==> src/rtl/diffeq_pkg.sv <==
// rtl/diffeq_pkg.sv - shared state and operand encodings for the diffeq controller and datapath
package diffeq_pkg;

    localparam int STATE_W = 3;

    typedef logic [STATE_W-1:0] state_t;

    localparam state_t S_IDLE      = 3'b000;
    localparam state_t S_READ      = 3'b001;
    localparam state_t S_COMPUTE_1 = 3'b010;
    localparam state_t S_COMPUTE_2 = 3'b011;
    localparam state_t S_COMPUTE_3 = 3'b100;
    localparam state_t S_COMPUTE_4 = 3'b101;
    localparam state_t S_DONE      = 3'b110;

    localparam logic [1:0] OP_X  = 2'd0;
    localparam logic [1:0] OP_DX = 2'd1;
    localparam logic [1:0] OP_A  = 2'd2;
    localparam logic [1:0] OP_U  = 2'd3;

    function automatic logic is_compute(input state_t s);
        return (s == S_COMPUTE_1) || (s == S_COMPUTE_2) ||
               (s == S_COMPUTE_3) || (s == S_COMPUTE_4);
    endfunction

endpackage

==> src/rtl/diffeq_controller.sv <==
// rtl/diffeq_controller.sv - operand load sequencer and compute-loop FSM for the diffeq datapath
module diffeq_controller
    import diffeq_pkg::*;
#(
    parameter int ITER_W     = 8,
    parameter int MAX_ITER   = 200,
    parameter int WAIT_W     = 4,
    parameter int WAIT_LIMIT = 15
) (
    input  logic              clk,
    input  logic              reset,
    input  logic              start,
    input  logic              in_valid,
    output logic              in_ready,
    output logic              load_x,
    output logic              load_dx,
    output logic              load_a,
    output logic              load_u,
    output logic [2:0]        state,
    input  logic              compute_done,
    input  logic              continue_while,
    output logic              busy,
    output logic              done,
    output logic [ITER_W-1:0] iter_count,
    output logic              err_timeout,
    output logic              err_iter
);

    state_t              state_next;
    logic [1:0]          read_idx;
    logic [WAIT_W-1:0]   wait_cnt;
    logic [ITER_W-1:0]   iter_next;
    logic                accept;
    logic                qual_done;
    logic                wait_expired;
    logic                at_limit;

    // The datapath's compute_done is registered, so on the first cycle of a
    // stage it still reflects the previous stage and must be ignored.
    assign accept       = (state == S_READ) && in_valid;
    assign qual_done    = compute_done && (wait_cnt != '0);
    assign wait_expired = (wait_cnt == WAIT_W'(WAIT_LIMIT));
    assign iter_next    = iter_count + ITER_W'(1);
    assign at_limit     = (iter_next == ITER_W'(MAX_ITER));

    // State register
    always_ff @(posedge clk or posedge reset) begin
        if (reset) begin
            state <= S_IDLE;
        end else begin
            state <= state_next;
        end
    end

    // Next-state logic; a qualifying done takes priority over a timeout
    always_comb begin
        state_next = state;
        case (state)
            S_IDLE: begin
                if (start) state_next = S_READ;
            end
            S_READ: begin
                if (accept && (read_idx == OP_U)) state_next = S_COMPUTE_1;
            end
            S_COMPUTE_1: begin
                if (qual_done)         state_next = S_COMPUTE_2;
                else if (wait_expired) state_next = S_DONE;
            end
            S_COMPUTE_2: begin
                if (qual_done)         state_next = S_COMPUTE_3;
                else if (wait_expired) state_next = S_DONE;
            end
            S_COMPUTE_3: begin
                if (qual_done)         state_next = S_COMPUTE_4;
                else if (wait_expired) state_next = S_DONE;
            end
            S_COMPUTE_4: begin
                if (qual_done) begin
                    if (!continue_while || at_limit) state_next = S_DONE;
                    else                             state_next = S_COMPUTE_1;
                end else if (wait_expired) begin
                    state_next = S_DONE;
                end
            end
            S_DONE: begin
                state_next = S_IDLE;
            end
            default: begin
                state_next = S_IDLE;
            end
        endcase
    end

    // Outputs decoded from state; load strobes follow the handshake directly
    always_comb begin
        in_ready = (state == S_READ);
        load_x   = accept && (read_idx == OP_X);
        load_dx  = accept && (read_idx == OP_DX);
        load_a   = accept && (read_idx == OP_A);
        load_u   = accept && (read_idx == OP_U);
        busy     = (state != S_IDLE) && (state != S_DONE) && (state != 3'b111);
        done     = (state == S_DONE);
    end

    // Read index, stage wait counter, iteration counter and sticky error flags
    always_ff @(posedge clk or posedge reset) begin
        if (reset) begin
            read_idx    <= '0;
            wait_cnt    <= '0;
            iter_count  <= '0;
            err_timeout <= 1'b0;
            err_iter    <= 1'b0;
        end else begin
            if ((state == S_IDLE) && start) begin
                iter_count  <= '0;
                err_timeout <= 1'b0;
                err_iter    <= 1'b0;
            end

            // Two-bit index wraps back to X after the U nibble
            if (accept) begin
                read_idx <= read_idx + 2'd1;
            end

            if (state_next != state) begin
                wait_cnt <= '0;
            end else if (is_compute(state) && !wait_expired) begin
                wait_cnt <= wait_cnt + WAIT_W'(1);
            end

            if ((state == S_COMPUTE_4) && qual_done) begin
                iter_count <= iter_next;
                if (continue_while && at_limit) err_iter <= 1'b1;
            end

            if (is_compute(state) && !qual_done && wait_expired) begin
                err_timeout <= 1'b1;
            end
        end
    end

endmodule

==> config.mk <==
export PLATFORM = ihp-sg13g2
export DESIGN_NAME = diffeq_controller
export DESIGN_NICKNAME = d
export VERILOG_FILES = /design/src/rtl/diffeq_pkg.sv /design/src/rtl/diffeq_controller.sv
export SDC_FILE = /design/constraint.sdc
export NUM_CORES = 1
export LEC_CHECK = 0
export BUFFER_PORTS_ARGS = -buffer_cell sg13g2_buf_4
export CORE_MARGIN = 35
export CORE_UTILIZATION = 40
export CTS_CLUSTER_DIAMETER = 150
export DETAILED_ROUTE_END_ITERATION = 8
export SLEW_MARGIN = 25
export SYNTH_ARGS = -nofsm -noshare
export SYNTH_HDL_FRONTEND = slang
export SYNTH_SLANG_ARGS = --single-unit
export TNS_END_PERCENT = 50
==> constraint.sdc <==
create_clock -name clk -period 0.9 [get_ports clk]
set_input_delay 0.225 -clock clk [delete_from_list [all_inputs] [get_ports clk]]
set_output_delay 0.225 -clock clk [all_outputs]
set_load 0.01 [all_outputs]
== Word level (Yosys, flattened, before mapping) ==
Index checks and enable logic that the tools add are counted.

* $add $sub $neg: 3
* Multiply operators: 0
* Divide/modulo/power cells: 0
* $lt $le $gt $ge: 0
* Equality and inequality tests: 14
* Shift-type cells: 0
* Mux-type cells: 18
* Bitwise logic cells: 0
* Reductions and logical operators: 28

{| class="wikitable"
|+ Operators by type and width
! cell !! number
|-
| $mux 3 || 8
|-
| $pmux 3 s6 || 1
|-
| $mux 8 || 2
|-
| $logic_and 1x1->1 || 14
|-
| $eq 3x3->1 const B || 3
|-
| $add 8x1->8 const B || 1
|-
| $eq 8x8->1 const B || 1
|-
| $mux 4 || 2
|-
| $eq 3x2->1 const B || 2
|-
| $ne 3x3->1 const B || 2
|-
| $reduce_bool 2->1 || 3
|-
| $mux 1 || 5
|-
| $add 4x1->4 const B || 1
|-
| $eq 2x2->1 const B || 2
|-
| $eq 4x4->1 const B || 1
|-
| $logic_or 1x1->1 || 4
|-
| $reduce_bool 4->1 || 1
|-
| $eq 3x1->1 const B || 1
|-
| $logic_not 1->1 || 3
|-
| $logic_not 3->1 || 1
|-
| $ne 3x3->1 || 1
|-
| $reduce_bool 3->1 || 1
|-
| $add 2x1->2 const B || 1
|-
| $eq 2x1->1 const B || 1
|-
| $logic_not 2->1 || 1
|}

* Bits in registers: 19
* Latch bits: 0
* Bits in writable memories: 0
* Bits in read-only memories: 0
* Input port bits: 6
* Output and inout port bits: 20
* Word-level logic and storage cells: 69
* Memories: 0

== Longest topological paths before layout ==
Gate-level depths: netlist of run 1.

* Word-level depth: 8
* Mapped depth: 6
* Depth with buffers taken out: 5

== Worst setup path before layout of run 1 ==
Ideal clock, no wire load.

* Kind: register -> register
* Start point: register state[2]
* End point: register wait_cnt[2]
* Setup time: 0.135 ns
* Data arrival time: 0.918 ns
* Data required time: 0.765 ns
* Setup slack: -0.153 ns
* Stages on the path, launching flop included: 7
* Path buffers: 1
* Clock period less this slack: 1.053 ns
* Cell sequence: dfrbpq_1 buf_16 nand2b_2 a22oi_1 a221oi_1 or2_1 nor4_2

* Cells in the longest elaborated chain, start to end: 7
* Elaborated cells between the ends (all ways): 23
* Classes of those cells: eq/ne (6); mux (9); reduce/logical (8)

{| class="wikitable"
|+ RTL lines
! item !! line !! source
|-
| start: declaration || diffeq_controller.sv:19 || <nowiki>output logic [2:0] state,</nowiki>
|-
| start signal: assignment || diffeq_controller.sv:51 || <nowiki>state <= state_next;</nowiki>
|-
| $eq 3x1->1 || diffeq_controller.sv:40, diffeq_controller.sv:58 ||
|-
| $logic_and 1x1->1 || diffeq_controller.sv:40 || <nowiki>assign accept = (state == S_READ) && in_valid;</nowiki>
|-
| $logic_and 1x1->1 || diffeq_controller.sv:63 || <nowiki>if (accept && (read_idx == OP_U)) state_next = S_COMPUTE_1;</nowiki>
|-
| $mux 3 || diffeq_controller.sv:63 ||
|-
| $pmux 3 s6 || diffeq_controller.sv:58 || <nowiki>case (state)</nowiki>
|-
| $ne 3x3->1 || diffeq_controller.sv:125 || <nowiki>if (state_next != state) begin</nowiki>
|-
| $mux 4 / $reduce_bool 2->1 (equally long branches) || n/a ||
|-
| end signal: assignment || diffeq_controller.sv:128 || <nowiki>wait_cnt <= wait_cnt + WAIT_W'(1);</nowiki>
|-
| end: declaration || diffeq_controller.sv:31 || <nowiki>logic [WAIT_W-1:0] wait_cnt;</nowiki>
|}

Parallel ways exist; a longest one is shown, timed or not.
A chain may end at the register's enable or synchronous reset.

== Worst setup path in the final report of run 1 ==
* Start point: register wait_cnt[3]
* End point: register wait_cnt[2]

* Cells in the longest elaborated chain, start to end: 6
* Elaborated cells between the ends (all ways): 14
* Classes of those cells: eq/ne (2); mux (7); reduce/logical (5)

{| class="wikitable"
|+ RTL lines
! item !! line
|-
| $eq 4x4->1 / $reduce_bool 4->1 (equally long branches) || diffeq_controller.sv:42, diffeq_controller.sv:41
|-
| $mux 3 / $logic_and 1x1->1 (equally long branches) || n/a
|-
| $mux 3, on equally long branches || n/a
|-
| $pmux 3 s6 || diffeq_controller.sv:58
|-
| $ne 3x3->1 || diffeq_controller.sv:125
|-
| $mux 4 / $reduce_bool 2->1 (equally long branches) || n/a
|}

Parallel ways exist; a longest one is shown, timed or not.

==> results.sh, run 1 <==
export IMPL_outcome="finished, violations left"
export IMPL_violations="negative setup slack"
export IMPL_cp_num_cells=5
export IMPL_crit_family="simple AND/OR/NAND/NOR gates"
export IMPL_num_nets_final=234
export IMPL_clk_latency_ps=190
export IMPL_ir_worst_vdd_mv=13.6
export IMPL_fillers=275
export IMPL_yosys_register_bits=19
export IMPL_powerDensity_nw_per_um2=1100
export IMPL_synth_distinct_cells=27
export IMPL_gr_total_overflow=0
export IMPL_reg2reg_slack_ps=-200
export IMPL_path_max_fanout=4
export IMPL_reg2reg_from="wait_cnt[3]"
export IMPL_p_leak_nw=129
export IMPL_clkSlewWorstSetupHoldPaths_ps=40
export IMPL_sequentialPowerShare=0.426
export IMPL_dieArea_um2=20100
export IMPL_tap_cells=0
export IMPL_htreeDepth=2
export IMPL_grt_pass1_vias=1245
export IMPL_relSlewSlack=0.931
export IMPL_syn_to_final_growth_pct=49.4
export IMPL_yosysSeqAreaShare=0.450
export IMPL_syn_avg_cell_area_um2=15.7
export IMPL_vias=1235
export IMPL_core_um2=4870
export IMPL_rsz0062_at_grt="yes"
export IMPL_cts_made_buffers=5
export IMPL_hpwl_mm=3.88
export IMPL_drive_gt1_frac=0.346
export IMPL_ant_nets=0
export IMPL_clock_path_buffers=2
export IMPL_initial_core_util=0.425
export IMPL_gp_congestion=0.488
export IMPL_die_x_um=142
export IMPL_swShare=0.301
export IMPL_maxSlewViolCount=0
export IMPL_clkSinkCount=19
export IMPL_diodes=0
export IMPL_syn_inst=132
export IMPL_die_height_um=142
export IMPL_drv_fanout=0
export IMPL_syn_area_um2=2070
export IMPL_power_internal_w=0.00238
export IMPL_cts_tree="built"
export IMPL_grt_first_pass_wirelength_mm=7.44
export IMPL_r2r_cells=5
export IMPL_io_pins=26
export IMPL_layout_commonest_cell="buf_1"
export IMPL_max_stage_delay_ps=280
export IMPL_fin_ws_ps=-201
export IMPL_fin_crit_sh=1.22
export IMPL_setup_tns_ps=-2910
export IMPL_hold_worst_slack_ps=232
export IMPL_clockRootBuffer="buf_4"
export IMPL_final_cell_mix="buf_1 (49), buf_4 (32), buf_2 (15)"
export IMPL_fmax_mhz=908
export IMPL_combPwrFrac=0.455
export IMPL_drcViolationCount=0
export IMPL_switchingPower_w=0.00103
export IMPL_grt_usage=0.0332
export IMPL_antenna_found_initial=0
export IMPL_setup_violations_final=24
export IMPL_dp_cells=208
export IMPL_yosysTopAreaCell="dfrbpq_1"
export IMPL_worstPathBufferInverterCount=1
export IMPL_synth_top_area_share=0.450
export IMPL_finalPower_w=0.00341
export IMPL_r2r_end="wait_cnt[2]"
export IMPL_critPathArrivalTime_ps=1150
export IMPL_period_minus_slack_ps=1100
export IMPL_routed_wl_mm=4.94
export IMPL_syn_nets=138
export IMPL_end_kind="flip-flop"
export IMPL_clock_skew_ps=4.75
export IMPL_required_ps=950
export IMPL_drtIter0Drc=57
export IMPL_fin_cells=228
export IMPL_worstHoldPathType="in2reg"
export IMPL_worstHoldEndpoint="err_iter"
export IMPL_drt_pre_antenna_iters=4
export IMPL_via_per_inst=5.42
export IMPL_worstSetupPathType="reg2reg"
export IMPL_cp_cell_sequence="or4_2 -> a221oi_1 -> nor3_2 -> buf_8 -> nor4_2"
export IMPL_clock_power_share=0.119
export IMPL_yosysWarnings=1
export IMPL_io_buffers=25
export IMPL_wl_per_cell_um=21.7
export IMPL_rows=18
export IMPL_post_place_ws_ps=-169
export IMPL_grt_max_degree=9
export IMPL_max_cap_violations=0
export IMPL_hold_start="continue_while"
export IMPL_hold_depth=3
export IMPL_tightest_slew_ps=173
export IMPL_hold_viol_final=0
export IMPL_synthTopCellsByArea="dfrbpq_1 (45%), o21ai_1 (4.8%), nor3_1 (3.9%)"
export IMPL_startpoint_type="flip-flop"
export IMPL_cpMaxStageDelayCell="or4_2"
-- Yosys cell counts --
cell,count
a21o_1,4
a21oi_1,8
a221oi_1,2
a22oi_1,4
and2_1,8
and3_1,3
buf_16,1
buf_2,1
dfrbpq_1,19
inv_1,8
mux2_1,2
nand2_1,11
nand2b_2,2
nand3_1,8
nand3b_1,1
nand4_1,4
nor2_1,11
nor2_2,3
nor2b_1,3
nor3_1,9
nor3_2,1
nor4_2,2
o21ai_1,11
or2_1,2
or4_2,1
xnor2_1,2
xor2_1,1
-- sequential cells by signal, indices dropped and copies added, names as in the netlist --
signal / flops
err_timeout: 1
wait_cnt: 4
state: 3
err_iter: 1
read_idx: 2
iter_count: 8
-- cell type report --
cell class / count / area [um2] / share of cell area
clock buffer: 6 / 79.8 / 0.0258
clock inverter: 1 / 5.44 / 0.00176
inverter: 8 / 43.5 / 0.0141
multi-input combinational: 103 / 1120 / 0.362
sequential: 19 / 942 / 0.305
timing repair buffer: 91 / 900 / 0.291
-- routing by layer --
layer / vias to the layer above / global-route usage / wire length, um
Metal1: 675 / - / -
Metal2: 537 / 0.0873 / 2970
Metal4: 0 / 0 / 67
Metal3: 23 / 0.0496 / 1910
Metal5: - / 0 / 0
-- what timing repair did --
| action | in CTS | in global routing |
|---|---|---|
| hold buffers | 0 | 0 |
| setup buffers | 7 | 6 |
| pin swaps | 9 | 13 |
| gates resized for setup | 8 | 15 |
| endpoints found under the setup margin | 24 | 28 |
-- worst max path at each step --
stage,startpoint,to
floorplan,state[2],wait_cnt[2]
global placement,wait_cnt[3],wait_cnt[2]
detailed placement,compute_done,wait_cnt[3]
CTS,state[0],load_a
global route,state[1],wait_cnt[2]
finish,wait_cnt[3],wait_cnt[2]
-- stage by stage --
stage / utilization / area (um2)
after floorplan: - / 2110
after global placement: 0.579 / 2820
after detailed placement: 0.579 / 2820
after CTS: 0.612 / 2980
after global routing: 0.635 / 3090
final: 0.635 / 3090
-- power by group through the flow --
stage / Sequential (W) / Clock (W) / Combinational [W]
final: 0.00145 / 0.000405 / 0.00155
after global routing: 0.00147 / 0.000447 / 0.00171
after CTS: 0.00145 / 0.000418 / 0.00143
after detailed placement: 0.00149 / 0 / 0.00130
after global placement: 0.00149 / 0 / 0.00127
after floorplan: 0.00152 / 0 / 0.000671
-- worst register-to-register path: stages, from the launching register on --
cell      delay, ps
dfrbpq_1        210
or4_2           280
a221oi_1        170
nor3_2           90
buf_8            90
nor4_2          120
-- cell families after synthesis --
kind of cell / count (synthesis) / share of synthesized area
AOI/OAI and AO/OA: 29 / 0.143
and+or+nand+nor: 69 / 0.321
xor gates and xnor gates: 3 / 0.0211
buffers and inverters: 10 / 0.0474
DFF: 19 / 0.450
muxes: 2 / 0.0175
Power figures use the tool's default switching activity.
==> inputs of run 2 (changes only) <==
clock period = 0.94 ns   (was 0.9 ns; I/O delays follow)
==> run 2 against run 1 <==
Effect of this change: highest routed layer unchanged; power fell by 4.7%; sequential share of layout area rose by 0.49 points; register-to-register slack improved by 60 ps; critical path depth did not move; die area did not move; final area fell by 1.6%; largest power group unchanged; the flow still finishes with violations (negative setup slack).
==> results.sh, run 2 (synthesis results as in run 1) <==
export IMPL_max_stage_delay_ps=200
export IMPL_relSlewSlack=0.913
export IMPL_r2r_cells=7
export IMPL_cts_made_buffers=5
export IMPL_clockRootBuffer="buf_4"
export IMPL_die_height_um=142
export IMPL_worstHoldPathType="in2reg"
export IMPL_clk_latency_ps=190
export IMPL_dp_cells=202
export IMPL_hold_start="continue_while"
export IMPL_tightest_slew_ps=219
export IMPL_r2r_end="wait_cnt[2]"
export IMPL_via_per_inst=5.46
export IMPL_worstSetupPathType="reg2out"
export IMPL_reg2reg_from="state[1]"
export IMPL_final_cell_mix="buf_1 (47), buf_4 (30), dfrbpq_1 (13)"
export IMPL_top_regs="iter_count x8, wait_cnt x4, state x3"
export IMPL_ant_nets=0
export IMPL_fin_crit_sh=1.16
export IMPL_fin_cells=222
export IMPL_path_max_fanout=3
export IMPL_rows=18
export IMPL_powerDensity_nw_per_um2=1070
export IMPL_hold_viol_final=0
export IMPL_violations="negative setup slack"
export IMPL_clkSlewWorstSetupHoldPaths_ps=40
export IMPL_cts_tree="built"
export IMPL_ir_worst_vdd_mv=10.1
export IMPL_drtIter0Drc=74
export IMPL_period_minus_slack_ps=1090
export IMPL_hold_worst_slack_ps=257
export IMPL_wl_per_cell_um=22.0
export IMPL_vias=1213
export IMPL_die_x_um=142
export IMPL_hpwl_mm=3.83
export IMPL_setup_violations_final=22
export IMPL_maxSlewViolCount=0
export IMPL_initial_core_util=0.425
export IMPL_reg2reg_slack_ps=-140
export IMPL_largest_register_ffs=8
export IMPL_outcome="finished, violations left"
export IMPL_antenna_found_initial=0
export IMPL_clock_skew_ps=8.20
export IMPL_cpMaxStageDelayCell="dfrbpq_2"
export IMPL_tap_cells=0
export IMPL_grt_pass1_vias=1280
export IMPL_regMostFlops="iter_count"
export IMPL_dieArea_um2=20100
export IMPL_syn_to_final_growth_pct=47.0
export IMPL_gr_total_overflow=0
export IMPL_drv_fanout=0
export IMPL_startpoint_type="flip-flop"
export IMPL_drcViolationCount=0
export IMPL_setup_tns_ps=-1950
export IMPL_gp_congestion=0.488
export IMPL_p_leak_nw=133
export IMPL_clkSinkCount=19
export IMPL_max_cap_violations=0
export IMPL_post_place_ws_ps=-129
export IMPL_core_um2=4870
export IMPL_required_ps=700
export IMPL_clock_path_buffers=2
export IMPL_htreeDepth=2
export IMPL_critPathArrivalTime_ps=860
export IMPL_rsz0062_at_grt="yes"
export IMPL_fin_ws_ps=-152
export IMPL_grt_max_degree=9
export IMPL_routed_wl_mm=4.88
export IMPL_num_nets_final=228
export IMPL_worstHoldEndpoint="err_iter"
export IMPL_end_kind="output pin"
export IMPL_fmax_mhz=916
export IMPL_drt_pre_antenna_iters=4
export IMPL_grt_usage=0.0341
export IMPL_io_buffers=25
export IMPL_layout_commonest_cell="buf_1"
export IMPL_io_pins=26
export IMPL_diodes=0
export IMPL_hold_depth=3
export IMPL_drive_gt1_frac=0.342
export IMPL_cp_cell_sequence="nor2_2 -> and2_2 -> nand2_2 -> nor3_2 -> buf_4"
export IMPL_grt_first_pass_wirelength_mm=7.69
[run 2: cell types whose count changed in the layout (fill, tap and decap cells not counted), sizes merged]
cell	change
buf	-6
[run 2: power by group]
part,internal [W],total (W),switching (W)
clock network,0.000210,0.000394,0.000183
registers,0.00132,0.00139,0.0000750
logic,0.000735,0.00147,0.000732
[run 2: worst max-delay path, delay by kind of cell (launching register included)]
kind | cells | cell delay, ps
simple gates | 4 | 360
flops | 1 | 200
buf+inv | 1 | 110
[run 2: area by class of cell]
class	instances	area (um2)
Fill cell	268	1830
Timing Repair Buffer	85	853
Sequential cell	19	942
Clock buffer	6	79.8
Clock inverter	1	5.44
Multi-Input combinational cell	103	1120
Inverter	8	45.4
[run 2: how the worst max path moves through the flow]
| stage | from | to | slack, ps |
|---|---|---|---|
| floorplan | state[2] | wait_cnt[2] | -50 |
| global placement | compute_done | wait_cnt[2] | -110 |
| detailed placement | compute_done | wait_cnt[3] | -130 |
| CTS | state[1] | load_a | -150 |
| global route | state[1] | state[0] | -220 |
| finish | state[1] | load_a | -150 |
[run 2: timing repair]
item	in CTS	in global routing
setup buffers	17	2
hold buffers	0	0
resized for setup	15	4
setup endpoints to repair	21	26
pin swaps	13	2
[run 2: layer usage]
layer	GRT usage	wire (um)	vias to the layer above
Metal1	-	-	660
Metal2	0.0868	2680	528
Metal4	0.00135	200	0
Metal5	0	0	-
Metal3	0.0520	2000	25
[run 2: through the flow]
step                power [W]  area (um2)  utilization
floorplan             0.00210        2110            -
global placement      0.00262        2790        0.573
detailed placement    0.00265        2790        0.573
global route          0.00345        3040        0.625
CTS                   0.00323        3050        0.626
finish                0.00325        3040        0.625
